Note: the PDK is modified. The flow below ran on ASAP7 with modified .lib files, in which the cells' delays, pin capacitances and power were randomly rescaled. The results are therefore not those of the original ASAP7. The other PDK files (.lef, .gds, wire RC) are unchanged.

--- src/rtl/gbc_gamepak_sequencer.sv ---
// gbc_gamepak_sequencer: GBC cartridge-port bus cycle sequencer shared by CPU (rd/wr) and HDMA/GDMA (rd).
// Every granted transaction runs SETUP, STROBE and HOLD phases of CLK_DIV clocks each.
// After reset, PakReset is held for RST_HOLD clocks before any request is accepted.
// Ports:
//   Clk, Reset                         system clock, async active-high reset
//   CpuReq/CpuWe/CpuAddr/CpuWData      CPU request, held until CpuAck
//   CpuAck/CpuRData                    CPU completion pulse and read data
//   DmaReq/DmaAddr                     DMA read request, held until DmaAck
//   DmaAck/DmaRData                    DMA completion pulse and read data
//   PakClk/PakRead/PakWrite/PakCS      cartridge strobes
//   PakAddr/PakDOut/PakDOE/PakDIn      cartridge address and data
//   PakReset                           cartridge reset
// Build option: define GBC_PAK_RR_ARB_EN for round-robin arbitration (default is fixed CPU priority).
module gbc_gamepak_sequencer #(
  parameter int CLK_DIV  = 4,
  parameter int RST_HOLD = 16
) (
  input  logic        Clk,
  input  logic        Reset,
  input  logic        CpuReq,
  input  logic        CpuWe,
  input  logic [15:0] CpuAddr,
  input  logic [7:0]  CpuWData,
  output logic        CpuAck,
  output logic [7:0]  CpuRData,
  input  logic        DmaReq,
  input  logic [15:0] DmaAddr,
  output logic        DmaAck,
  output logic [7:0]  DmaRData,
  output logic        PakClk,
  output logic        PakRead,
  output logic        PakWrite,
  output logic        PakCS,
  output logic [15:0] PakAddr,
  output logic [7:0]  PakDOut,
  output logic        PakDOE,
  input  logic [7:0]  PakDIn,
  output logic        PakReset
);
  localparam int CMAX = CLK_DIV > RST_HOLD ? CLK_DIV : RST_HOLD;
  localparam int CW   = $clog2(CMAX + 1);
  localparam logic [2:0] S_RST    = 3'd0;
  localparam logic [2:0] S_IDLE   = 3'd1;
  localparam logic [2:0] S_SETUP  = 3'd2;
  localparam logic [2:0] S_STROBE = 3'd3;
  localparam logic [2:0] S_HOLD   = 3'd4;
  logic [2:0]    state_q, state_d;
  logic [CW-1:0] cnt_q, cnt_d;
  logic [15:0]   addr_q, addr_d;
  logic [7:0]    wdata_q, wdata_d, rdata_q, rdata_d;
  logic          we_q, we_d, dma_q, dma_d;
  logic          cpu_first, grant_cpu, take, phase_end, rst_end, busy;
`ifdef GBC_PAK_RR_ARB_EN
  // Last owner: 1 = DMA, so the CPU wins the first tie after reset.
  logic last_dma_q;
  assign cpu_first = last_dma_q;
  always_ff @(posedge Clk or posedge Reset)
    if (Reset) last_dma_q <= 1'b1;
    else if (take) last_dma_q <= !grant_cpu;
`else
  assign cpu_first = 1'b1;
`endif
  assign grant_cpu = CpuReq & (cpu_first | !DmaReq);
  assign take      = (state_q == S_IDLE) & (CpuReq | DmaReq);
  assign phase_end = cnt_q == CW'(CLK_DIV - 1);
  assign rst_end   = cnt_q == CW'(RST_HOLD - 1);
  always_comb begin
    state_d = state_q;
    case (state_q)
      S_RST:    state_d = rst_end ? S_IDLE : S_RST;
      S_IDLE:   state_d = take ? S_SETUP : S_IDLE;
      S_SETUP:  state_d = phase_end ? S_STROBE : S_SETUP;
      S_STROBE: state_d = phase_end ? S_HOLD : S_STROBE;
      S_HOLD:   state_d = phase_end ? S_IDLE : S_HOLD;
      default:  state_d = S_RST;
    endcase
  end
  // Phase counter restarts on every state change and rests at zero in IDLE.
  assign cnt_d   = (state_d != state_q || state_q == S_IDLE) ? '0 : cnt_q + 1'b1;
  assign addr_d  = take ? (grant_cpu ? CpuAddr : DmaAddr) : addr_q;
  assign we_d    = take ? grant_cpu & CpuWe : we_q;
  assign wdata_d = (take & grant_cpu) ? CpuWData : wdata_q;
  assign dma_d   = take ? !grant_cpu : dma_q;
  // Read data is captured on the last STROBE edge and held until the next read capture.
  assign rdata_d = (state_q == S_STROBE && phase_end && !we_q) ? PakDIn : rdata_q;
  always_ff @(posedge Clk or posedge Reset)
    if (Reset) begin
      state_q <= S_RST;
      cnt_q   <= '0;
      addr_q  <= '0;
      wdata_q <= '0;
      rdata_q <= '0;
      we_q    <= 1'b0;
      dma_q   <= 1'b0;
    end else begin
      state_q <= state_d;
      cnt_q   <= cnt_d;
      addr_q  <= addr_d;
      wdata_q <= wdata_d;
      rdata_q <= rdata_d;
      we_q    <= we_d;
      dma_q   <= dma_d;
    end
  assign busy     = state_q == S_SETUP || state_q == S_STROBE || state_q == S_HOLD;
  assign PakReset = state_q == S_RST;
  assign PakClk   = state_q == S_STROBE;
  assign PakWrite = PakClk & we_q;
  assign PakRead  = busy & !we_q;
  assign PakDOE   = busy & we_q;
  assign PakCS    = busy & (addr_q[15:13] == 3'b101);
  assign PakAddr  = addr_q;
  assign PakDOut  = wdata_q;
  assign CpuAck   = (state_q == S_HOLD) & phase_end & !dma_q;
  assign DmaAck   = (state_q == S_HOLD) & phase_end & dma_q;
  assign CpuRData = rdata_q;
  assign DmaRData = rdata_q;
endmodule

--- config.mk ---
export PLATFORM = asap7
export DESIGN_NAME = gbc_gamepak_sequencer
export DESIGN_NICKNAME = d
export VERILOG_FILES = /design/src/rtl/gbc_gamepak_sequencer.sv
export SDC_FILE = /design/constraint.sdc
export NUM_CORES = 1
export LEC_CHECK = 0
export BUFFER_PORTS_ARGS = -buffer_cell BUFx2_ASAP7_75t_R
export CORE_MARGIN = 1.5
export CORE_UTILIZATION = 50
export CORNER = TC
export CTS_BUF_LIST = BUFx16f_ASAP7_75t_R
export CTS_CLUSTER_SIZE = 12
export DETAILED_ROUTE_END_ITERATION = 10
export PLACE_DENSITY = 0.81
export SLEW_MARGIN = 40
export SYNTH_ARGS = -nofsm -noshare
export SYNTH_HDL_FRONTEND = slang
export SYNTH_SLANG_ARGS = --single-unit
export TC_NLDM_LIB_FILES = /design/modified/asap7sc7p5t_AO_RVT_TT_nldm_211120.lib /design/modified/asap7sc7p5t_INVBUF_RVT_TT_nldm_220122.lib /design/modified/asap7sc7p5t_OA_RVT_TT_nldm_211120.lib /design/modified/asap7sc7p5t_SIMPLE_RVT_TT_nldm_211120.lib /design/modified/asap7sc7p5t_SEQ_RVT_TT_nldm_220123.lib
--- constraint.sdc ---
# times in ps, capacitances in fF
create_clock -name Clk -period 280 [get_ports Clk]
set_input_delay 28 -clock Clk [delete_from_list [all_inputs] [get_ports Clk]]
set_output_delay 28 -clock Clk [all_outputs]
set_load 3 [all_outputs]
--- asap7_excerpts/config.mk ---
# From asap7/config.mk (excerpt)
# The design's config.mk overrides what is set with ?=.
export DONT_USE_CELLS          = *x1p*_ASAP7* *xp*_ASAP7*
export DONT_USE_CELLS          += SDF* ICG*
export MIN_ROUTING_LAYER       ?= M2
export MIN_CLK_ROUTING_LAYER   ?= M4
export MAX_ROUTING_LAYER       ?= M7
--- asap7_excerpts/tech.lef ---
# From asap7/lef/asap7_tech_1x_201209.lef (excerpt)
LAYER M1
  TYPE ROUTING ;
  DIRECTION VERTICAL ;
  PITCH 0.036 ;
  WIDTH 0.018 ;
END M1
LAYER M2
  TYPE ROUTING ;
  DIRECTION HORIZONTAL ;
  WIDTH 0.018 ;
  PITCH 0.045 0.036 ;
END M2
LAYER M3
  TYPE ROUTING ;
  DIRECTION VERTICAL ;
  PITCH 0.036 ;
  WIDTH 0.018 ;
END M3
LAYER M4
  TYPE ROUTING ;
  DIRECTION HORIZONTAL ;
  PITCH 0.048 ;
  WIDTH 0.024 ;
END M4
LAYER M5
  TYPE ROUTING ;
  DIRECTION VERTICAL ;
  PITCH 0.048 ;
  WIDTH 0.024 ;
END M5
LAYER M6
  TYPE ROUTING ;
  DIRECTION HORIZONTAL ;
  PITCH 0.064 ;
  WIDTH 0.032 ;
END M6
LAYER M7
  TYPE ROUTING ;
  DIRECTION VERTICAL ;
  PITCH 0.064 ;
  WIDTH 0.032 ;
  TYPE ROUTING ;
  DIRECTION VERTICAL ;
END M7
# From asap7/lef/asap7sc7p5t_28_R_1x_220121a.lef (excerpt)
SITE asap7sc7p5t
  CLASS CORE ;
  SIZE 0.054 BY 0.270 ;
END asap7sc7p5t
--- asap7_excerpts/setRC.tcl ---
# From asap7/setRC.tcl (excerpt)
# kohm/um and fF/um, for estimates until the routed wires are extracted.
set_layer_rc -layer M2 -resistance 4.62311E-02 -capacitance 1.84542E-01
set_layer_rc -layer M3 -resistance 3.63251E-02 -capacitance 1.53955E-01
set_layer_rc -layer M4 -resistance 2.03083E-02 -capacitance 1.89434E-01
set_layer_rc -layer M5 -resistance 1.93005E-02 -capacitance 1.71593E-01
set_layer_rc -layer M6 -resistance 1.18619E-02 -capacitance 1.76146E-01
set_layer_rc -layer M7 -resistance 1.25311E-02 -capacitance 1.47030E-01
set_wire_rc -signal -resistance 3.23151E-02 -capacitance 1.73323E-01
set_wire_rc -clock -resistance 5.13971E-02 -capacitance 1.44549E-01
--- asap7_excerpts/modified/cells.lib ---
/* modified .lib: these are not the original PDK's values */
/* An excerpt, not the whole library; the values are the modified ones that the flow read. It holds,
   for a selection of cell families, the type with the most total area after synthesis of the first
   run. It also covers part of the worst setup path after synthesis of the first run. Some of that
   path's arcs have their delay table, with only the index points near the path's slews and loads.
   Of an arc's conditions, only those that set its delay on the path are kept. Further tables are
   examples, with their first few index points only. Units and nominal conditions, the same in each
   file, are given once. Other cells, attributes and tables are omitted. */
/* /design/modified/asap7sc7p5t_AO_RVT_TT_nldm_211120.lib (modified) */
library (asap7sc7p5t_AO_RVT_TT_nldm_211120) {
  delay_model : table_lookup;
  capacitive_load_unit (1,ff);
  leakage_power_unit : "1pW";
  time_unit : "1ps";
  voltage_unit : "1V";
  input_threshold_pct_fall : 50;
  input_threshold_pct_rise : 50;
  nom_voltage : 0.7;
  output_threshold_pct_fall : 50;
  output_threshold_pct_rise : 50;
  slew_lower_threshold_pct_fall : 10;
  slew_lower_threshold_pct_rise : 10;
  slew_upper_threshold_pct_fall : 90;
  slew_upper_threshold_pct_rise : 90;
  lu_table_template (delay_template_7x7_x1) {
    variable_1 : input_net_transition;
    variable_2 : total_output_net_capacitance;
  }
  cell (AO21x1_ASAP7_75t_R) {
    area : 0.08748;
    leakage_power () {
      value : 292.413;
    }
    pin (Y) {
      direction : output;
      function : "(A1 * A2) + (B)";
      timing () {
        related_pin : "A1";
        timing_sense : positive_unate;
        timing_type : combinational;
        cell_rise (delay_template_7x7_x1) {
          index_1 ("5, 10");
          index_2 ("0.72, 1.44");
          values ( \
            "18.1748, 21.742", \
            "19.3824, 22.9479" \
          );
        }
      }
    }
    pin (A1) {
      direction : input;
      capacitance : 0.389217;
      rise_capacitance : 0.389217;
      fall_capacitance : 0.383235;
    }
    pin (A2) {
      direction : input;
      capacitance : 0.399014;
      rise_capacitance : 0.399014;
      fall_capacitance : 0.398727;
    }
    pin (B) {
      direction : input;
      capacitance : 0.399516;
      rise_capacitance : 0.395157;
      fall_capacitance : 0.399516;
    }
  }
}
/* /design/modified/asap7sc7p5t_INVBUF_RVT_TT_nldm_220122.lib (modified) */
library (asap7sc7p5t_INVBUF_RVT_TT_nldm_211120) {
  lu_table_template (delay_template_7x7_x1) {
    variable_1 : input_net_transition;
    variable_2 : total_output_net_capacitance;
  }
  cell (BUFx2_ASAP7_75t_R) {
    area : 0.0729;
    leakage_power () {
      value : 345.158;
    }
    pin (Y) {
      direction : output;
      function : "A";
    }
    pin (A) {
      direction : input;
      capacitance : 0.507565;
      rise_capacitance : 0.507565;
      fall_capacitance : 0.507518;
    }
  }
  cell (BUFx3_ASAP7_75t_R) {
    area : 0.08748;
    pin (Y) {
      direction : output;
      function : "A";
      timing () {
        related_pin : "A";
        timing_sense : positive_unate;
        timing_type : combinational;
        cell_fall (delay_template_7x7_x1) {
          index_1 ("20, 40, 80");
          index_2 ("5.76, 11.52");
          values ( \
            "27.9728, 34.4761", \
            "34.4179, 41.1153", \
            "43.3931, 50.3196" \
          );
        }
      }
    }
    pin (A) {
      direction : input;
      capacitance : 0.59811;
      rise_capacitance : 0.59811;
      fall_capacitance : 0.598088;
    }
  }
  cell (INVx1_ASAP7_75t_R) {
    area : 0.04374;
    leakage_power () {
      value : 138.129;
    }
    pin (Y) {
      direction : output;
      function : "!A";
      timing () {
        related_pin : "A";
        timing_sense : negative_unate;
        timing_type : combinational;
        cell_fall (delay_template_7x7_x1) {
          index_1 ("20, 40, 80");
          index_2 ("0.72, 1.44, 2.88, 5.76");
          values ( \
            "8.38806, 11.1007, 15.2734, 22.9885", \
            "11.0133, 14.7928, 20.4041, 29.0907", \
            "14.4067, 19.6859, 27.5532, 39.1283" \
          );
        }
      }
    }
    pin (A) {
      direction : input;
      capacitance : 0.52074;
      rise_capacitance : 0.52074;
      fall_capacitance : 0.520503;
    }
  }
}
/* /design/modified/asap7sc7p5t_OA_RVT_TT_nldm_211120.lib (modified) */
library (asap7sc7p5t_OA_RVT_TT_nldm_211120) {
  lu_table_template (delay_template_7x7_x1) {
    variable_1 : input_net_transition;
    variable_2 : total_output_net_capacitance;
  }
  power_lut_template (power_template_7x7_x1) {
    variable_1 : input_transition_time;
    variable_2 : total_output_net_capacitance;
  }
  cell (OA21x2_ASAP7_75t_R) {
    area : 0.10206;
    leakage_power () {
      value : 496.123;
    }
    pin (Y) {
      direction : output;
      function : "(A1 * B) + (A2 * B)";
      timing () {
        related_pin : "B";
        timing_sense : positive_unate;
        timing_type : combinational;
        when : "(A1 * !A2)";
        cell_rise (delay_template_7x7_x1) {
          index_1 ("10, 20");
          index_2 ("1.44, 2.88, 5.76");
          values ( \
            "26.844, 31.1449, 38.6247", \
            "29.5219, 33.8159, 41.2822" \
          );
        }
      }
      internal_power () {
        related_pin : "B";
        when : "(!A1 * A2)";
        rise_power (power_template_7x7_x1) {
          index_1 ("5, 10, 20");
          index_2 ("1.44, 2.88, 5.76");
          values ( \
            "0.180214, 0.188922, 0.197758", \
            "0.176372, 0.184818, 0.193879", \
            "0.17203, 0.17594, 0.185782" \
          );
        }
      }
    }
    pin (A1) {
      direction : input;
      capacitance : 0.560231;
      rise_capacitance : 0.552616;
      fall_capacitance : 0.560231;
    }
    pin (A2) {
      direction : input;
      capacitance : 0.59074;
      rise_capacitance : 0.589763;
      fall_capacitance : 0.59074;
    }
    pin (B) {
      direction : input;
      capacitance : 0.578381;
      rise_capacitance : 0.578381;
      fall_capacitance : 0.570762;
    }
  }
}
/* /design/modified/asap7sc7p5t_SIMPLE_RVT_TT_nldm_211120.lib (modified) */
library (asap7sc7p5t_SIMPLE_RVT_TT_nldm_211120) {
  lu_table_template (delay_template_7x7_x1) {
    variable_1 : input_net_transition;
    variable_2 : total_output_net_capacitance;
  }
  power_lut_template (power_template_7x7_x1) {
    variable_1 : input_transition_time;
    variable_2 : total_output_net_capacitance;
  }
  cell (AND2x2_ASAP7_75t_R) {
    area : 0.08748;
    leakage_power () {
      value : 220.185;
    }
    pin (Y) {
      direction : output;
      function : "(A * B)";
      timing () {
        related_pin : "A";
        timing_sense : positive_unate;
        timing_type : combinational;
        cell_rise (delay_template_7x7_x1) {
          index_1 ("5, 10");
          index_2 ("1.44, 2.88, 5.76");
          values ( \
            "15.6973, 18.5918, 23.6209", \
            "16.6758, 19.5616, 24.61" \
          );
        }
      }
      internal_power () {
        related_pin : "B";
        rise_power (power_template_7x7_x1) {
          index_1 ("5, 10");
          index_2 ("1.44, 2.88");
          values ( \
            "0.164591, 0.172043", \
            "0.161412, 0.168782" \
          );
        }
      }
    }
    pin (A) {
      direction : input;
      capacitance : 0.323828;
      rise_capacitance : 0.323828;
      fall_capacitance : 0.314969;
    }
    pin (B) {
      direction : input;
      capacitance : 0.352636;
      rise_capacitance : 0.352437;
      fall_capacitance : 0.352636;
    }
  }
  cell (NAND2x1_ASAP7_75t_R) {
    area : 0.08748;
    leakage_power () {
      value : 212.579;
    }
    pin (Y) {
      direction : output;
      function : "(!A) + (!B)";
      timing () {
        related_pin : "B";
        timing_sense : negative_unate;
        timing_type : combinational;
        cell_rise (delay_template_7x7_x1) {
          index_1 ("5, 10, 20");
          index_2 ("0.72, 1.44, 2.88");
          values ( \
            "6.90358, 9.41573, 14.2222", \
            "8.33284, 10.7983, 15.6147", \
            "10.9129, 13.7595, 18.5742" \
          );
        }
      }
    }
    pin (A) {
      direction : input;
      capacitance : 0.673324;
      rise_capacitance : 0.673324;
      fall_capacitance : 0.6487;
    }
    pin (B) {
      direction : input;
      capacitance : 0.673425;
      rise_capacitance : 0.672413;
      fall_capacitance : 0.673425;
    }
  }
  cell (NOR2x1_ASAP7_75t_R) {
    area : 0.08748;
    leakage_power () {
      value : 141.969;
    }
    pin (Y) {
      direction : output;
      function : "(!A * !B)";
      timing () {
        related_pin : "A";
        timing_sense : negative_unate;
        timing_type : combinational;
        cell_rise (delay_template_7x7_x1) {
          index_1 ("5, 10, 20");
          index_2 ("0.72, 1.44, 2.88");
          values ( \
            "6.83716, 8.90402, 12.9758", \
            "7.94484, 10.028, 14.1209", \
            "9.70351, 12.0216, 16.1364" \
          );
        }
      }
    }
    pin (A) {
      direction : input;
      capacitance : 0.700952;
      rise_capacitance : 0.67462;
      fall_capacitance : 0.700952;
    }
    pin (B) {
      direction : input;
      capacitance : 0.712026;
      rise_capacitance : 0.712026;
      fall_capacitance : 0.710297;
    }
  }
  cell (OR2x2_ASAP7_75t_R) {
    area : 0.08748;
    leakage_power () {
      value : 354.439;
    }
    pin (Y) {
      direction : output;
      function : "(A) + (B)";
    }
    pin (A) {
      direction : input;
      capacitance : 0.380038;
      rise_capacitance : 0.371594;
      fall_capacitance : 0.380038;
    }
    pin (B) {
      direction : input;
      capacitance : 0.390573;
      rise_capacitance : 0.390573;
      fall_capacitance : 0.389669;
    }
  }
  cell (OR4x1_ASAP7_75t_R) {
    area : 0.10206;
    pin (Y) {
      direction : output;
      function : "(A) + (B) + (C) + (D)";
      timing () {
        related_pin : "C";
        timing_sense : positive_unate;
        timing_type : combinational;
        cell_fall (delay_template_7x7_x1) {
          index_1 ("10, 20");
          index_2 ("0.72, 1.44");
          values ( \
            "43.6861, 48.4895", \
            "46.0716, 50.8929" \
          );
        }
      }
    }
    pin (A) {
      direction : input;
      capacitance : 0.447131;
      rise_capacitance : 0.447131;
      fall_capacitance : 0.444373;
    }
    pin (B) {
      direction : input;
      capacitance : 0.413891;
      rise_capacitance : 0.405806;
      fall_capacitance : 0.413891;
    }
    pin (C) {
      direction : input;
      capacitance : 0.410833;
      rise_capacitance : 0.402772;
      fall_capacitance : 0.410833;
    }
    pin (D) {
      direction : input;
      capacitance : 0.425424;
      rise_capacitance : 0.416094;
      fall_capacitance : 0.425424;
    }
  }
  cell (TIEHIx1_ASAP7_75t_R) {
    area : 0.04374;
    leakage_power () {
      value : 2.52528;
    }
    pin (H) {
      direction : output;
      function : "1";
    }
  }
  cell (XNOR2x2_ASAP7_75t_R) {
    area : 0.16038;
    leakage_power () {
      value : 607.9;
    }
    pin (Y) {
      direction : output;
      function : "(A * B) + (!A * !B)";
      timing () {
        related_pin : "A";
        timing_sense : positive_unate;
        timing_type : combinational;
        when : "B";
        cell_rise (delay_template_7x7_x1) {
          index_1 ("5, 10");
          index_2 ("1.44, 2.88, 5.76");
          values ( \
            "21.4503, 25.0704, 31.2872", \
            "22.5813, 26.2009, 32.4189" \
          );
        }
      }
    }
    pin (A) {
      direction : input;
      capacitance : 0.807304;
      rise_capacitance : 0.803766;
      fall_capacitance : 0.807304;
    }
    pin (B) {
      direction : input;
      capacitance : 0.780489;
      rise_capacitance : 0.780489;
      fall_capacitance : 0.693689;
    }
  }
}
/* /design/modified/asap7sc7p5t_SEQ_RVT_TT_nldm_220123.lib (modified) */
library (asap7sc7p5t_SEQ_RVT_TT_nldm_220123) {
  lu_table_template (delay_template_7x7) {
    variable_1 : input_net_transition;
    variable_2 : total_output_net_capacitance;
  }
  power_lut_template (passive_power_template_7x1) {
    variable_1 : input_transition_time;
  }
  cell (DFFASRHQNx1_ASAP7_75t_R) {
    area : 0.37908;
    leakage_power () {
      value : 614.622;
    }
    pin (QN) {
      direction : output;
      function : "IQN";
      timing () {
        related_pin : "CLK";
        timing_sense : non_unate;
        timing_type : rising_edge;
        cell_rise (delay_template_7x7) {
          index_1 ("5, 10");
          index_2 ("2.88, 5.76");
          values ( \
            "54.6013, 66.4513", \
            "56.0535, 67.9043" \
          );
        }
      }
    }
    pin (CLK) {
      direction : input;
      capacitance : 0.324029;
      rise_capacitance : 0.324029;
      fall_capacitance : 0.322767;
      internal_power () {
        when : "(!D * !RESETN * !SETN * !QN)";
        rise_power (passive_power_template_7x1) {
          index_1 ("5, 10, 20");
          values ( \
            "0.19759, 0.19544, 0.191829" \
          );
        }
      }
    }
    pin (D) {
      direction : input;
      capacitance : 0.393175;
      rise_capacitance : 0.393175;
      fall_capacitance : 0.391128;
    }
    pin (RESETN) {
      direction : input;
      capacitance : 0.517853;
      rise_capacitance : 0.517853;
      fall_capacitance : 0.516127;
    }
    pin (SETN) {
      direction : input;
      capacitance : 0.755615;
      rise_capacitance : 0.754068;
      fall_capacitance : 0.755615;
    }
    ff (IQN,IQNN) {
      clear : "!SETN";
      clocked_on : "CLK";
      next_state : "!D";
      preset : "!RESETN";
    }
  }
}
Results with the modified .lib:
After elaboration in Yosys (flattened, before gate mapping)
Index checks and enable logic that the tools add are counted.
{"block": "word_totals", "reg_bits": 42, "latchBits": 0, "ramBits": 0, "rom_bits": 0, "in_bits": 53, "out_inout_bits": 48, "word_cells": 44, "memories": 0}
{"block": "op_classes", "add_sub_neg": 1, "mul": 0, "div_mod_pow": 0, "order_cmp": 0, "eq_ne": 8, "shift": 0, "muxes": 8, "bitwise": 11, "reduce_logical": 9}
{"op": "2-to-1 mux 16 bit", "count": 1}
{"op": "one-hot mux 3 bit (5 select lines)", "count": 1}
{"op": "AND 1 bit", "count": 10}
{"op": "== test 3 x 2 -> 1 bit, second input constant", "count": 2}
{"op": "== test 3 bit, second input constant", "count": 2}
{"op": "2-to-1 mux 3 bit", "count": 2}
{"op": "adder 5 x 1 -> 5 bit, second input constant", "count": 1}
{"op": "== test 5 x 2 -> 1 bit, second input constant", "count": 1}
{"op": "== test 5 x 4 -> 1 bit, second input constant", "count": 1}
{"op": "2-to-1 mux 5 bit", "count": 1}
{"op": "== test 3 x 1 -> 1 bit, second input constant", "count": 1}
{"op": "logical NOT 1 bit", "count": 3}
{"op": "logical NOT 3 bit", "count": 1}
{"op": "logical OR 1 bit", "count": 3}
{"op": "!= test 3 bit", "count": 1}
{"op": "logical AND 1 bit", "count": 2}
{"op": "2-to-1 mux 1 bit", "count": 2}
{"op": "2-to-1 mux 2 bit", "count": 1}
{"op": "bitwise OR 1 bit", "count": 1}

Logic depth before layout (Yosys ltp)
Gate-level depths: netlist of the first run.
{"block": "depth", "word_depth": 7, "ltp_mapped": 6, "mapped_depth_nobuf": 4}

Worst setup path before layout of the first run
No wires, ideal clock.
{"block": "synth_timing", "path_type": "register to register", "from": "reg state_q[1]", "to": "reg wdata_q[7] (netlist: PakDOut[7])", "setup_time_ps": 15.9, "t_arrival_ps": 210.3, "t_required_ps": 264.1, "setup_slack_ps": 53.8, "path_stages_with_launch": 7, "n_path_buf": 2, "period_less_slack_ps": 226.2, "path_cell_list": "DFFASRHQNx1 INVx1 OR4x1 BUFx2 BUFx3 NAND2x1 OA21x2"}
{"block": "synth_via", "elab_chain_cells": 3}
{"element": "from (decl)", "line": "47", "source": "logic [2:0] state_q, state_d;"}
{"element": "from (signal assigned)", "line": "96", "source": "state_q <= state_d;"}
{"element": "== test 3 x 1 -> 1 bit", "line": "64", "source": "assign take = (state_q == S_IDLE) & (CpuReq | DmaReq);"}
{"element": "AND 1 bit", "line": "64"}
{"element": "AND 1 bit", "line": "82", "source": "assign wdata_d = (take & grant_cpu) ? CpuWData : wdata_q;"}
{"element": "to (signal assigned)", "line": "99", "source": "wdata_q <= wdata_d;"}
{"element": "to (decl)", "line": "50", "source": "logic [7:0] wdata_q, wdata_d, rdata_q, rdata_d;"}
Every way passes these cells.
A chain may end at the register's enable or synchronous reset.

Worst setup path in the final report of the first run
{"block": "layout_timing", "from": "reg cnt_q[2]", "to": "out DmaAck"}
{"block": "layout_via", "elab_chain_cells": 3}
{"element": "from (decl)", "line": "48", "source": "logic [CW-1:0] cnt_q, cnt_d;"}
{"element": "from (signal assigned)", "line": "97", "source": "cnt_q <= cnt_d;"}
{"element": "== test 5 x 2 -> 1 bit", "line": "65", "source": "assign phase_end = cnt_q == CW'(CLK_DIV - 1);"}
{"element": "AND 1 bit (2 in a row)", "line": "114", "source": "assign DmaAck = (state_q == S_HOLD) & phase_end & dma_q;"}
{"element": "to (decl)", "line": "28", "source": "output logic DmaAck,"}
Every way passes these cells.

Cells and area after synthesis of the first run, for the excerpt's cell types
{"cell": "DFFASRHQNx1", "count": 42, "area_um2": 15.921}
{"cell": "OA21x2", "count": 34, "area_um2": 3.470}
{"cell": "AND2x2", "count": 29, "area_um2": 2.537}
{"cell": "INVx1", "count": 43, "area_um2": 1.881}
{"cell": "AO21x1", "count": 21, "area_um2": 1.837}
{"cell": "BUFx2", "count": 22, "area_um2": 1.604}
{"cell": "OR2x2", "count": 17, "area_um2": 1.487}
{"cell": "NAND2x1", "count": 12, "area_um2": 1.050}
{"cell": "OR4x1", "count": 5, "area_um2": 0.510}
{"cell": "BUFx3", "count": 5, "area_um2": 0.437}
{"cell": "XNOR2x2", "count": 2, "area_um2": 0.321}
{"cell": "NOR2x1", "count": 3, "area_um2": 0.262}
{"cell": "TIEHIx1", "count": 1, "area_um2": 0.044}
{"cell": "types not in the excerpt (9)", "count": 24, "area_um2": 2.406}
{"cell": "total", "count": 260, "area_um2": 33.767}

Slew, load and delay along the worst setup path after synthesis of the first run
No wires, ideal clock.
{"block": "synth_path_start", "path_type": "register to register", "launch_clk_at_ps": 0.0}
{"cell": "DFFASRHQNx1", "arc": "CLK->QN", "edges": "rise->rise", "input_slew_ps": 0.0, "fanout": 9, "output_load_fF": 3.80, "cell_delay_ps": 56.9}
{"cell": "INVx1", "arc": "A->Y", "edges": "rise->fall", "input_slew_ps": 39.5, "fanout": 5, "output_load_fF": 1.92, "cell_delay_ps": 16.5}
{"cell": "OR4x1", "arc": "C->Y", "edges": "fall->fall", "input_slew_ps": 18.3, "fanout": 1, "output_load_fF": 0.51, "cell_delay_ps": 44.3}
{"cell": "BUFx2", "arc": "A->Y", "edges": "fall->fall", "input_slew_ps": 15.1, "fanout": 8, "output_load_fF": 5.31, "cell_delay_ps": 29.5}
{"cell": "BUFx3", "arc": "A->Y", "edges": "fall->fall", "input_slew_ps": 22.2, "fanout": 10, "output_load_fF": 5.97, "cell_delay_ps": 28.9}
{"cell": "NAND2x1", "arc": "B->Y", "edges": "fall->rise", "input_slew_ps": 18.1, "fanout": 1, "output_load_fF": 0.58, "cell_delay_ps": 9.9}
{"cell": "OA21x2", "arc": "B->Y", "edges": "rise->rise", "input_slew_ps": 12.2, "fanout": 1, "output_load_fF": 0.39, "cell_delay_ps": 24.3}
{"block": "synth_capture", "t_arrival_ps": 210.3, "t_required_ps": 264.1, "setup_slack_ps": 53.8}

Results with the modified .lib:
==> reports/results.tsv, run 1 <==
stage	metric	value	unit
route	routed length on M2	251	µm
clocking	clock input transition at the sequential cells of the worst setup and hold paths	10	ps
setup_path	reg2reg start	state_q[0]	
setup_path	cell with the biggest individual delay on the critical path	DFFASRHQNx1_ASAP7_75t_R	
global_routing	first-pass GRT wire length	1180	µm
yosys	register area share after synthesis	0.472	
route	M3 routed WL	358	µm
yosys	async set-or-reset flop fraction in the synthesized netlist	1.00	
setup_path	top fanout value on the critical path	12	
global_routing	number of global-route vias before repair	2476	
timing	hold violation total from the final report	0	
timing	Slew HR	0.596	
power	power consumption	0.000965	W
route	DRC Markers	0	
route	number of antenna-violating nets in the routed design	0	
setup_path	kind of critical path	reg -> out	
global_routing	Overflow after GRT	0	
yosys	area share of the leading cell type in the synthesized netlist	0.472	
place	Placed Cells incl. Taps	437	
yosys	top post-synthesis cells by area	DFFASRHQNx1_ASAP7_75t_R 47%, OA21x2_ASAP7_75t_R 10%, AND2x2_ASAP7_75t_R 7.5%	
yosys	top cell types by occurrence after synthesis	43 x INVx1_ASAP7_75t_R, 42 x DFFASRHQNx1_ASAP7_75t_R, 34 x OA21x2_ASAP7_75t_R, 29 x AND2x2_ASAP7_75t_R, 22 x BUFx2_ASAP7_75t_R	
timing	RSZ-0062 raised after global routing	false	
setup_path	Worst setup SP type	register	
timing	number of setup violations in the final report	0	
clocking	largest buffer count on any clock path	2	
floorplan	area of the die	126	µm²
yosys	most instantiated library cell after synthesis	INVx1_ASAP7_75t_R	
yosys	FF+latch count, synth	42	
timing	number of slew-limit violations in the final report	0	
route	detail-routed net length per standard cell	1.71	µm
setup_path	capture point of the worst reg-to-reg path	PakAddr[3]	
place	number of port buffers	100	
min_path	number of stages on the worst hold path	2	
route	routed length on M4	75	µm
power	ratio of total power to cell area	21600	nW/µm²
final_layout	Area growth syn-to-layout	32.3	%
yosys	Synth Flop Type	DFFASRHQNx1_ASAP7_75t_R	
setup_path	Critical path buffers and inverters	2	
min_path	Endpoint, Worst Hold	PakDOut[2]	
yosys	number of standard cells after synthesis	260	
yosys	summed instance area of the synthesized netlist	33.8	µm²
floorplan	Rows	29	
yosys	Unique masters post-synth	22	
setup_path	flop-to-flop setup slack	49	ps
yosys	Mean Syn Cell Area	0.130	µm²
yosys	library cell occupying the most area in the post-synthesis netlist	DFFASRHQNx1_ASAP7_75t_R	
floorplan	floorplan die width	11.2	µm
route	total vias in the final route	2613	
route	first-pass detailed-route iteration total	2	
setup_path	dominant delay contributor by cell family on the critical path	simple AND/OR/NAND/NOR gates	
timing	clk_skew	2.59	ps
setup_path	Crit path arrival time	224	ps
setup_path	Crit path largest cell delay	55	ps
clocking	number of buffers inserted by hold repair at cts	0	
place	routability congestion estimate	0.512	
timing	minimum clock period after layout	252	ps
floorplan	Initial Utilization	0.529	
place	DP Area	43.0	µm²
clocking	number of buffers inserted during clock tree synthesis	5	
timing	Highest Clock Rate	3.97	GHz
final_layout	NumNets Final	439	
timing	setup TNS	0	ps
timing	portion of the clock cycle consumed by the worst path in the final layout	0.900	
clocking	total setup buffers inserted after CTS	0	
route	average vias per placed instance	5.89	
power	leakage power figure	78.5	nW
clocking	# resized after CTS	0	
clocking	clock insertion delay at the later pin of the skew report	40	ps
global_routing	GRT Overall Usage	0.0743	
setup_path	required time at the worst-slack endpoint	252	ps
power	peak supply drop	5.66	mV
setup_path	Critical Path End Type	output pin	
floorplan	Chip Height	11.2	µm
route	total wire length	758	µm
yosys	Syn. warnings	1	
floorplan	io pins	101	
global_routing	maximum number of pins on one net before global-route repair	25	
run_status	status	finished clean	
timing	pin slew with the least headroom to its limit	129	ps
clocking	CTS tree	done	
final_layout	final non-filler cell total	444	
floorplan	Core Area	63.8	µm²
min_path	Min-Delay Path Class	in -> reg	
final_layout	finished layout cell area	44.7	µm²
place	post-detail-place hpwl	611	µm
min_path	Hold Path Origin	CpuWData[2]	
clocking	count of H-tree levels built during CTS	2	
clocking	TritonCTS sink count	42	
final_layout	Inserted Diodes	0	
setup_path	R2R depth	3	
final_layout	fraction of final layout cells with drive strength greater than 1	0.508	
setup_path	cell chain of the critical path	AND3x1, NAND2x1, OR4x1, INVx1, BUFx2	
job	max-cap viol count	0	
clocking	Clock Tree Root	BUFx16f_ASAP7_75t_R	
route	DRC marker count from the first detailed-route iteration	75	
==> where the power goes <==
group	switching [W]	total, W	internal [W]
Sequential	0.0000373	0.000264	0.000226
Combinational	0.000257	0.000520	0.000262
Clock	0.0000549	0.000182	0.000127
Total	0.000350	0.000965	0.000615
==> flip-flops by register name, summed over array words and instances (netlist names) <==
register	flops
CpuRData	8
dma_q	1
cnt_q	5
we_q	1
state_q	3
PakDOut	8
PakAddr	16
==> worst register-to-register path, stage by stage (launching register included) <==
cell and delay, ps:
DFFASRHQNx1_ASAP7_75t_R 64, OR4x1_ASAP7_75t_R 74, INVx2_ASAP7_75t_R 39, OA21x2_ASAP7_75t_R 40
==> final cells by class <==
cell class | count | area (µm²)
Fill cell | 361 | 19.2
Sequential cell | 42 | 15.9
Multi-Input combinational cell | 145 | 13.8
Timing Repair Buffer | 105 | 7.79
Inverter | 45 | 2.00
Tie cell | 42 | 1.84
Tap cell | 58 | 1.69
Clock buffer | 5 | 1.60
Clock inverter | 2 | 0.0875
==> per-stage QoR <==
step            util  hold WS, ps  setup WS [ps]
3_3_place_gp   0.673         60.2           45.7
6_report       0.700         18.6           28.1
4_1_cts        0.700         18.3           27.3
3_5_place_dp   0.673         60.5           42.0
5_1_grt        0.700         17.3           18.3
2_1_floorplan      -         43.3           53.8
==> how the worst max path moves through the flow <==
| stage | from | to | slack, ps | depth (start not counted) |
|---|---|---|---|---|
| 6_report | cnt_q[2] | DmaAck | 28 | 5 |
| 5_1_grt | cnt_q[0] | DmaAck | 18 | 5 |
| 4_1_cts | cnt_q[2] | DmaAck | 27 | 5 |
| 3_5_place_dp | CpuReq | PakAddr[4] | 42 | 5 |
| 3_3_place_gp | CpuReq | PakAddr[1] | 46 | 5 |
| 2_1_floorplan | state_q[1] | PakDOut[7] | 54 | 6 |
==> placed cells by master, fill, tap and decap left out <==
master | netlist | final
INVx1_ASAP7_75t_R | 43 | 45
XOR2x2_ASAP7_75t_R | 1 | 1
DFFASRHQNx1_ASAP7_75t_R | 42 | 42
OA211x2_ASAP7_75t_R | 1 | 1
XNOR2x2_ASAP7_75t_R | 2 | 2
BUFx6f_ASAP7_75t_R | 0 | 1
AOI211x1_ASAP7_75t_R | 1 | 1
NOR2x1_ASAP7_75t_R | 3 | 3
AND4x1_ASAP7_75t_R | 2 | 2
AND5x1_ASAP7_75t_R | 1 | 1
INVx2_ASAP7_75t_R | 2 | 2
NAND2x1_ASAP7_75t_R | 12 | 12
TIEHIx1_ASAP7_75t_R | 1 | 42
AND2x2_ASAP7_75t_R | 29 | 29
AND3x1_ASAP7_75t_R | 6 | 6
BUFx3_ASAP7_75t_R | 5 | 4
AO21x1_ASAP7_75t_R | 21 | 21
OR2x2_ASAP7_75t_R | 17 | 17
OA21x2_ASAP7_75t_R | 34 | 34
BUFx2_ASAP7_75t_R | 22 | 100
OR4x1_ASAP7_75t_R | 5 | 5
AO221x1_ASAP7_75t_R | 2 | 2
BUFx16f_ASAP7_75t_R | 0 | 5
OR3x1_ASAP7_75t_R | 8 | 8
==> metal layers <==
layer | global-route usage | vias to the layer above | part of all wire
M6 | 0 | 0 | 0
M1 | - | 1011 | -
M7 | 0 | - | 0
M4 | 0.0218 | 71 | 0.099
M3 | 0.145 | 191 | 0.47
M5 | 0.0431 | 0 | 0.096
M2 | 0.155 | 1340 | 0.33
==> kinds of logic after synthesis <==
kind of cell / count (synthesis) / share of synthesized area
compound gates: 59 / 0.174
simple gates: 83 / 0.219
xor+xnor: 3 / 0.0142
other cells: 1 / 0.00130
buf+inv: 72 / 0.120
flops: 42 / 0.472
(Power assumes the default switching activity.)
==> run 2, diff against run 1 <==
--- a/config.mk
+++ b/config.mk
@@ -9,7 +9,6 @@
 export CORE_MARGIN = 1.5
 export CORE_UTILIZATION = 50
 export CORNER = TC
-export CTS_BUF_LIST = BUFx16f_ASAP7_75t_R
 export CTS_CLUSTER_SIZE = 12
 export DETAILED_ROUTE_END_ITERATION = 10
 export PLACE_DENSITY = 0.81
==> constraint.sdc (replaced) <==
# times in ps, capacitances in fF
create_clock -name Clk -period 235 [get_ports Clk]
set_input_delay 23.5 -clock Clk [delete_from_list [all_inputs] [get_ports Clk]]
set_output_delay 23.5 -clock Clk [all_outputs]
set_load 3 [all_outputs]
Results with the modified .lib:
==> run 2 against run 1 <==
Net effect: the run now ends with setup timing unresolved; critical path depth up 1; hold slack worse by 15 ps; setup slack worse by 40 ps; sequential share of layout area down 0.71 points; non-clock buffer count up 19; wire length up 3.7%; combinational power up 30%; design area up 2.0%; register-to-register slack worse by 46 ps; die area unchanged; highest routed layer unchanged.
==> reports/results.tsv, run 2 (synthesis results as in run 1) <==
stage	metric	value	unit
setup_path	top fanout value on the critical path	3	
setup_path	cell with the biggest individual delay on the critical path	DFFASRHQNx1_ASAP7_75t_R	
final_layout	most common cell after layout, fill and taps aside	BUFx2_ASAP7_75t_R	
clocking	count of H-tree levels built during CTS	2	
timing	portion of the clock cycle consumed by the worst path in the final layout	1.05	
power	peak supply drop	5.37	mV
power	Switching Power	0.000415	W
floorplan	area of the die	126	µm²
route	total vias in the final route	2680	
timing	number of setup violations in the final report	4	
global_routing	first-pass GRT wire length	1240	µm
timing	Hold Worst Slack	4.11	ps
clocking	TritonCTS sink count	42	
final_layout	finished layout cell area	45.6	µm²
route	detail-routed net length per standard cell	1.70	µm
global_routing	GRT Overall Usage	0.0773	
timing	worst-case setup margin in the final layout	-11.5	ps
power	switching part of the total	0.386	
setup_path	Worst setup SP type	register	
timing	clk_skew	4.09	ps
clocking	largest buffer count on any clock path	2	
place	DP Area	43.2	µm²
setup_path	required time at the worst-slack endpoint	212	ps
setup_path	Critical path buffers and inverters	2	
setup_path	Crit path largest cell delay	56	ps
place	number of port buffers	100	
timing	setup TNS	-42.0	ps
job	max-cap viol count	0	
timing	RSZ-0062 raised after global routing	true	
final_layout	multi-input combinational cell area	14.0	µm²
final_layout	commonest cells after routing, fill and taps aside	107 x BUFx2_ASAP7_75t_R, 42 x DFFASRHQNx1_ASAP7_75t_R, 42 x TIEHIx1_ASAP7_75t_R, 42 x INVx1_ASAP7_75t_R, 34 x OA21x2_ASAP7_75t_R	
floorplan	Initial Utilization	0.529	
power	Gate power share	0.630	
power	leakage power figure	80.4	nW
timing	Highest Clock Rate	4.06	GHz
place	post-detail-place hpwl	606	µm
floorplan	Chip Height	11.2	µm
setup_path	Crit path arrival time	223	ps
power	ratio of total power to cell area	23600	nW/µm²
power	sequential group share of total power	0.288	
timing	hold violation total from the final report	0	
floorplan	Core Area	63.8	µm²
floorplan	io pins	101	
clocking	clock input transition at the sequential cells of the worst setup and hold paths	29	ps
route	DRC Markers	0	
global_routing	Overflow after GRT	0	
place	routability congestion estimate	0.520	
timing	pin slew with the least headroom to its limit	88.2	ps
clocking	CTS tree	done	
route	average vias per placed instance	5.79	
route	total wire length	786	µm
final_layout	number of filler cells placed in the layout	376	
clocking	clock insertion delay at the later pin of the skew report	49	ps
timing	Slew HR	0.724	
global_routing	number of global-route vias before repair	2611	
timing	minimum clock period after layout	247	ps
final_layout	sequential cell area	15.9	µm²
setup_path	cell chain of the critical path	BUFx3, AND2x4, AND2x4, OR2x2, AND4x1, BUFx3	
run_status	status	finished with violations	
route	DRC marker count from the first detailed-route iteration	57	
floorplan	Rows	29	
final_layout	Inserted Diodes	0	
setup_path	Critical Path End Type	output pin	
setup_path	kind of critical path	reg -> out	
power	internal power component	0.000660	W
global_routing	maximum number of pins on one net before global-route repair	43	
setup_path	dominant delay contributor by cell family on the critical path	simple AND/OR/NAND/NOR gates	
floorplan	floorplan die width	11.2	µm
clocking	Clock Tree Root	BUFx2_ASAP7_75t_R	
clocking	number of buffers inserted during clock tree synthesis	5	
final_layout	Area growth syn-to-layout	35.0	%
final_layout	fraction of final layout cells with drive strength greater than 1	0.541	
route	first-pass detailed-route iteration total	3	
final_layout	number of flip-flops under the largest register name	16	
min_path	Min-Delay Path Class	in -> reg	
final_layout	NumNets Final	458	
route	number of antenna-violating nets in the routed design	0	
timing	number of slew-limit violations in the final report	0	
run_status	violated checks	setup timing	
power	share of power burned in the clock network	0.082	
[run 2: changes by cell type in the layout (fill, tap and decap cells not counted), sizes merged]
cell | before | now
INV | 47 | 45
BUF | 110 | 131
[run 2: power by group through the flow]
| stage | combinational, W | sequential (W) | clock, W |
|---|---|---|---|
| final | 0.000677 | 0.000309 | 0.0000884 |
| after detailed placement | 0.000626 | 0.000317 | 0 |
| after global placement | 0.000620 | 0.000315 | 0 |
| after CTS | 0.000679 | 0.000309 | 0.0000906 |
| after floorplan | 0.000483 | 0.000312 | 0 |
| after global routing | 0.000711 | 0.000315 | 0.0000960 |
[run 2: what timing repair did]
action | in CTS | in global routing
hold buffers | 8 | 0
pin swaps | 3 | 1
endpoints found under the hold margin | 8 | 0
endpoints found under the setup margin | 5 | 22
gates resized for setup | 13 | 3
setup buffers | 8 | 0
[run 2: worst register-to-register path, stage by stage (launching register included)]
cell and delay (ps):
DFFASRHQNx1_ASAP7_75t_R 58, BUFx3_ASAP7_75t_R 24, OR4x1_ASAP7_75t_R 69, NOR2x1_ASAP7_75t_R 33
OA21x2_ASAP7_75t_R 35
[run 2: final cells by class]
cell class | count | area share
Sequential cell | 42 | 0.349
Multi-Input combinational cell | 145 | 0.307
Timing Repair Buffer | 124 | 0.209
Inverter | 45 | 0.0441
Tie cell | 42 | 0.0403
Tap cell | 58 | 0.0371
Clock buffer | 7 | 0.0131
[run 2: per-layer routing]
layer  GRT usage  vias up  routed length, µm
M7             0        -                  0
M6             0        0                  0
M5        0.0474        0                 85
M4        0.0218       74                 71
M3         0.149      198                362
M2         0.162     1359                266
M1             -     1049                  -
[run 2: final timing paths]
check	startpoint	to	slack (ps)	cells after the start
worst min register to register	PakDOut[2]	PakDOut[2]	60	2
min in group asynchronous	Reset	CpuRData[6]	8	3
worst max register to register	state_q[1]	CpuRData[5]	2	4
worst min-delay path	CpuWe	we_q	4	3
max in group asynchronous	Reset	PakAddr[13]	201	3
worst max-delay path	state_q[1]	PakCS	-12	6
[run 2: stage by stage]
stage	std cells	total power, W	setup slack [ps]	utilization
6_report	463	0.00107	-11.5	0.714
5_1_grt	463	0.00112	-19.5	0.714
4_1_cts	463	0.00108	-12.5	0.711
3_5_place_dp	440	0.000943	15.2	0.677
3_3_place_gp	440	0.000935	15.9	0.677
2_1_floorplan	301	0.000794	8.82	-
==> run 3, diff against run 2 <==
--- a/config.mk
+++ b/config.mk
@@ -7,11 +7,10 @@
 export LEC_CHECK = 0
 export BUFFER_PORTS_ARGS = -buffer_cell BUFx2_ASAP7_75t_R
 export CORE_MARGIN = 1.5
-export CORE_UTILIZATION = 50
+export CORE_UTILIZATION = 25
 export CORNER = TC
 export CTS_CLUSTER_SIZE = 12
 export DETAILED_ROUTE_END_ITERATION = 10
-export PLACE_DENSITY = 0.81
 export SLEW_MARGIN = 40
 export SYNTH_ARGS = -nofsm -noshare
 export SYNTH_HDL_FRONTEND = slang
Results with the modified .lib:
==> run 3 against run 2 <==
Net effect: the run still ends with setup timing unresolved; non-clock buffer count rose by 1; clock power rose by 36%; design area rose by 2.6%; clock-buffer cell count did not move; hold slack improved by 0.38 ps; die area rose by 70%; sequential power barely moved; utilization fell by 36 points; critical path type unchanged.
==> reports/results.tsv, run 3 (synthesis results as in run 1) <==
stage	metric	value	unit
power	switching part of the total	0.383	
route	average vias per placed instance	5.55	
floorplan	area of the die	214	µm²
job	max-cap viol count	0	
timing	clk_skew	3.76	ps
final_layout	Area growth syn-to-layout	38.5	%
setup_path	cell chain of the critical path	BUFx3, AND2x4, AND2x4, OR2x2, AND4x1, BUFx3	
setup_path	cell with the biggest individual delay on the critical path	DFFASRHQNx1_ASAP7_75t_R	
route	total vias in the final route	2723	
setup_path	Critical Path Start	state_q[1]	
final_layout	multi-input combinational cell area	14.0	µm²
power	ratio of total power to cell area	23800	nW/µm²
route	DRC marker count from the first detailed-route iteration	89	
clocking	number of buffers inserted during clock tree synthesis	5	
final_layout	sequential cell area	15.9	µm²
timing	portion of the clock cycle consumed by the worst path in the final layout	1.10	
setup_path	Critical Path End Type	output pin	
min_path	Min-Delay Path Class	in -> reg	
floorplan	Initial Utilization	0.258	
floorplan	Rows	42	
route	first-pass detailed-route iteration total	4	
power	Switching Power	0.000426	W
global_routing	first-pass GRT wire length	1310	µm
run_status	status	finished with violations	
place	number of port buffers	100	
clocking	largest buffer count on any clock path	2	
final_layout	Inserted Diodes	0	
floorplan	io pins	101	
final_layout	NumNets Final	459	
setup_path	reg2reg start	state_q[1]	
route	number of antenna-violating nets in the routed design	0	
timing	Slew HR	0.675	
clocking	clock insertion delay at the later pin of the skew report	55	ps
clocking	Clock Tree Root	BUFx4_ASAP7_75t_R	
final_layout	number of flip-flops under the largest register name	16	
setup_path	flop-to-flop setup slack	9	ps
setup_path	required time at the worst-slack endpoint	212	ps
timing	number of setup violations in the final report	5	
final_layout	number of filler cells placed in the layout	660	
timing	RSZ-0062 raised after global routing	true	
place	pre-CTS setup slack	19.7	ps
setup_path	Crit path arrival time	235	ps
route	DRC Markers	0	
timing	number of slew-limit violations in the final report	0	
place	routability congestion estimate	0.589	
power	Gate power share	0.613	
timing	worst-case setup margin in the final layout	-23.6	ps
setup_path	capture point of the worst reg-to-reg path	cnt_q[3]	
final_layout	commonest cells after routing, fill and taps aside	104 x BUFx2_ASAP7_75t_R, 42 x DFFASRHQNx1_ASAP7_75t_R, 42 x TIEHIx1_ASAP7_75t_R, 42 x INVx1_ASAP7_75t_R, 34 x OA21x2_ASAP7_75t_R	
timing	Hold Worst Slack	4.49	ps
setup_path	kind of critical path	reg -> out	
final_layout	most common cell after layout, fill and taps aside	BUFx2_ASAP7_75t_R	
global_routing	GRT Overall Usage	0.0485	
clocking	count of H-tree levels built during CTS	2	
place	post-detail-place hpwl	676	µm
setup_path	Crit path largest cell delay	60	ps
global_routing	Overflow after GRT	0	
clocking	clock input transition at the sequential cells of the worst setup and hold paths	22	ps
power	leakage power figure	82.4	nW
global_routing	maximum number of pins on one net before global-route repair	25	
timing	hold violation total from the final report	0	
setup_path	Worst setup SP type	register	
timing	Highest Clock Rate	3.87	GHz
power	peak supply drop	4.46	mV
route	total wire length	846	µm
setup_path	R2R depth	7	
final_layout	fraction of final layout cells with drive strength greater than 1	0.543	
power	share of power burned in the clock network	0.108	
floorplan	floorplan die width	14.6	µm
timing	minimum clock period after layout	259	ps
floorplan	Core Area	131	µm²
clocking	CTS tree	done	
setup_path	top fanout value on the critical path	6	
timing	pin slew with the least headroom to its limit	104	ps
clocking	TritonCTS sink count	42	
power	sequential group share of total power	0.279	
setup_path	CP endpoint	PakCS	
power	internal power component	0.000685	W
route	detail-routed net length per standard cell	1.72	µm
timing	setup TNS	-98.0	ps
run_status	violated checks	setup timing	
global_routing	number of global-route vias before repair	2589	
floorplan	Chip Height	14.6	µm
run 3: cell types whose count changed in the layout (fill, tap and decap cells not counted), sizes merged:
| cell | before | now |
|---|---|---|
| BUF | 131 | 132 |
| INV | 45 | 46 |
run 3: how the worst min path moves through the flow:
stage / start / to / slack [ps] / cells after the start
floorplan: CpuWData[0] / PakDOut[0] / 39 / 1
global placement: Reset / CpuRData[4] / 55 / 2
detailed placement: Reset / CpuRData[2] / 55 / 2
CTS: CpuReq / we_q / 2 / 3
global route: CpuReq / we_q / 2 / 3
finish: CpuReq / we_q / 4 / 3
run 3: metrics by stage:
stage / util / instance area (µm²) / total power, W / cells
finish: 0.357 / 46.8 / 0.00111 / 491
global route: 0.357 / 46.8 / 0.00117 / 491
CTS: 0.355 / 46.6 / 0.00111 / 490
detailed placement: 0.337 / 44.2 / 0.000955 / 468
global placement: 0.337 / 44.2 / 0.000951 / 468
floorplan: - / 35.6 / 0.000794 / 301
run 3: worst max-delay path, delay by kind of cell, from the launching register on:
kind	cells	cell delay, ps
buf+inv	2	46
flops	1	60
simple gates	4	73
run 3: layout make-up:
type	count	area share
tie cells	42	0.0393
flip-flops and latches	42	0.341
repair buffers	125	0.207
well taps	84	0.0524
clock buffers	7	0.0168
inverters	45	0.0433
clock inverters	1	0.00156
multi-input cells	145	0.299
run 3: layer usage:
metal,track usage,wire [µm]
M4,0.0258,96
M3,0.0858,356
M2,0.110,345
M5,0.0177,49
M6,0,0
M7,0,0
run 3: power by group through the flow:
stage                     sequential, W  combinational, W  clock (W)
after floorplan                0.000312          0.000483          0
final                          0.000310          0.000681   0.000120
after CTS                      0.000311          0.000678   0.000125
after global routing           0.000316          0.000716   0.000133
after detailed placement       0.000315          0.000640          0
after global placement         0.000314          0.000636          0
run 3: what timing repair did:
| action | in CTS | in global routing |
|---|---|---|
| hold endpoints to repair | 27 | 0 |
| setup endpoints to repair | 6 | 7 |
| hold buffers | 10 | 0 |
| pin swaps | 3 | 1 |
| resized for setup | 15 | 4 |
| setup buffers | 4 | 1 |
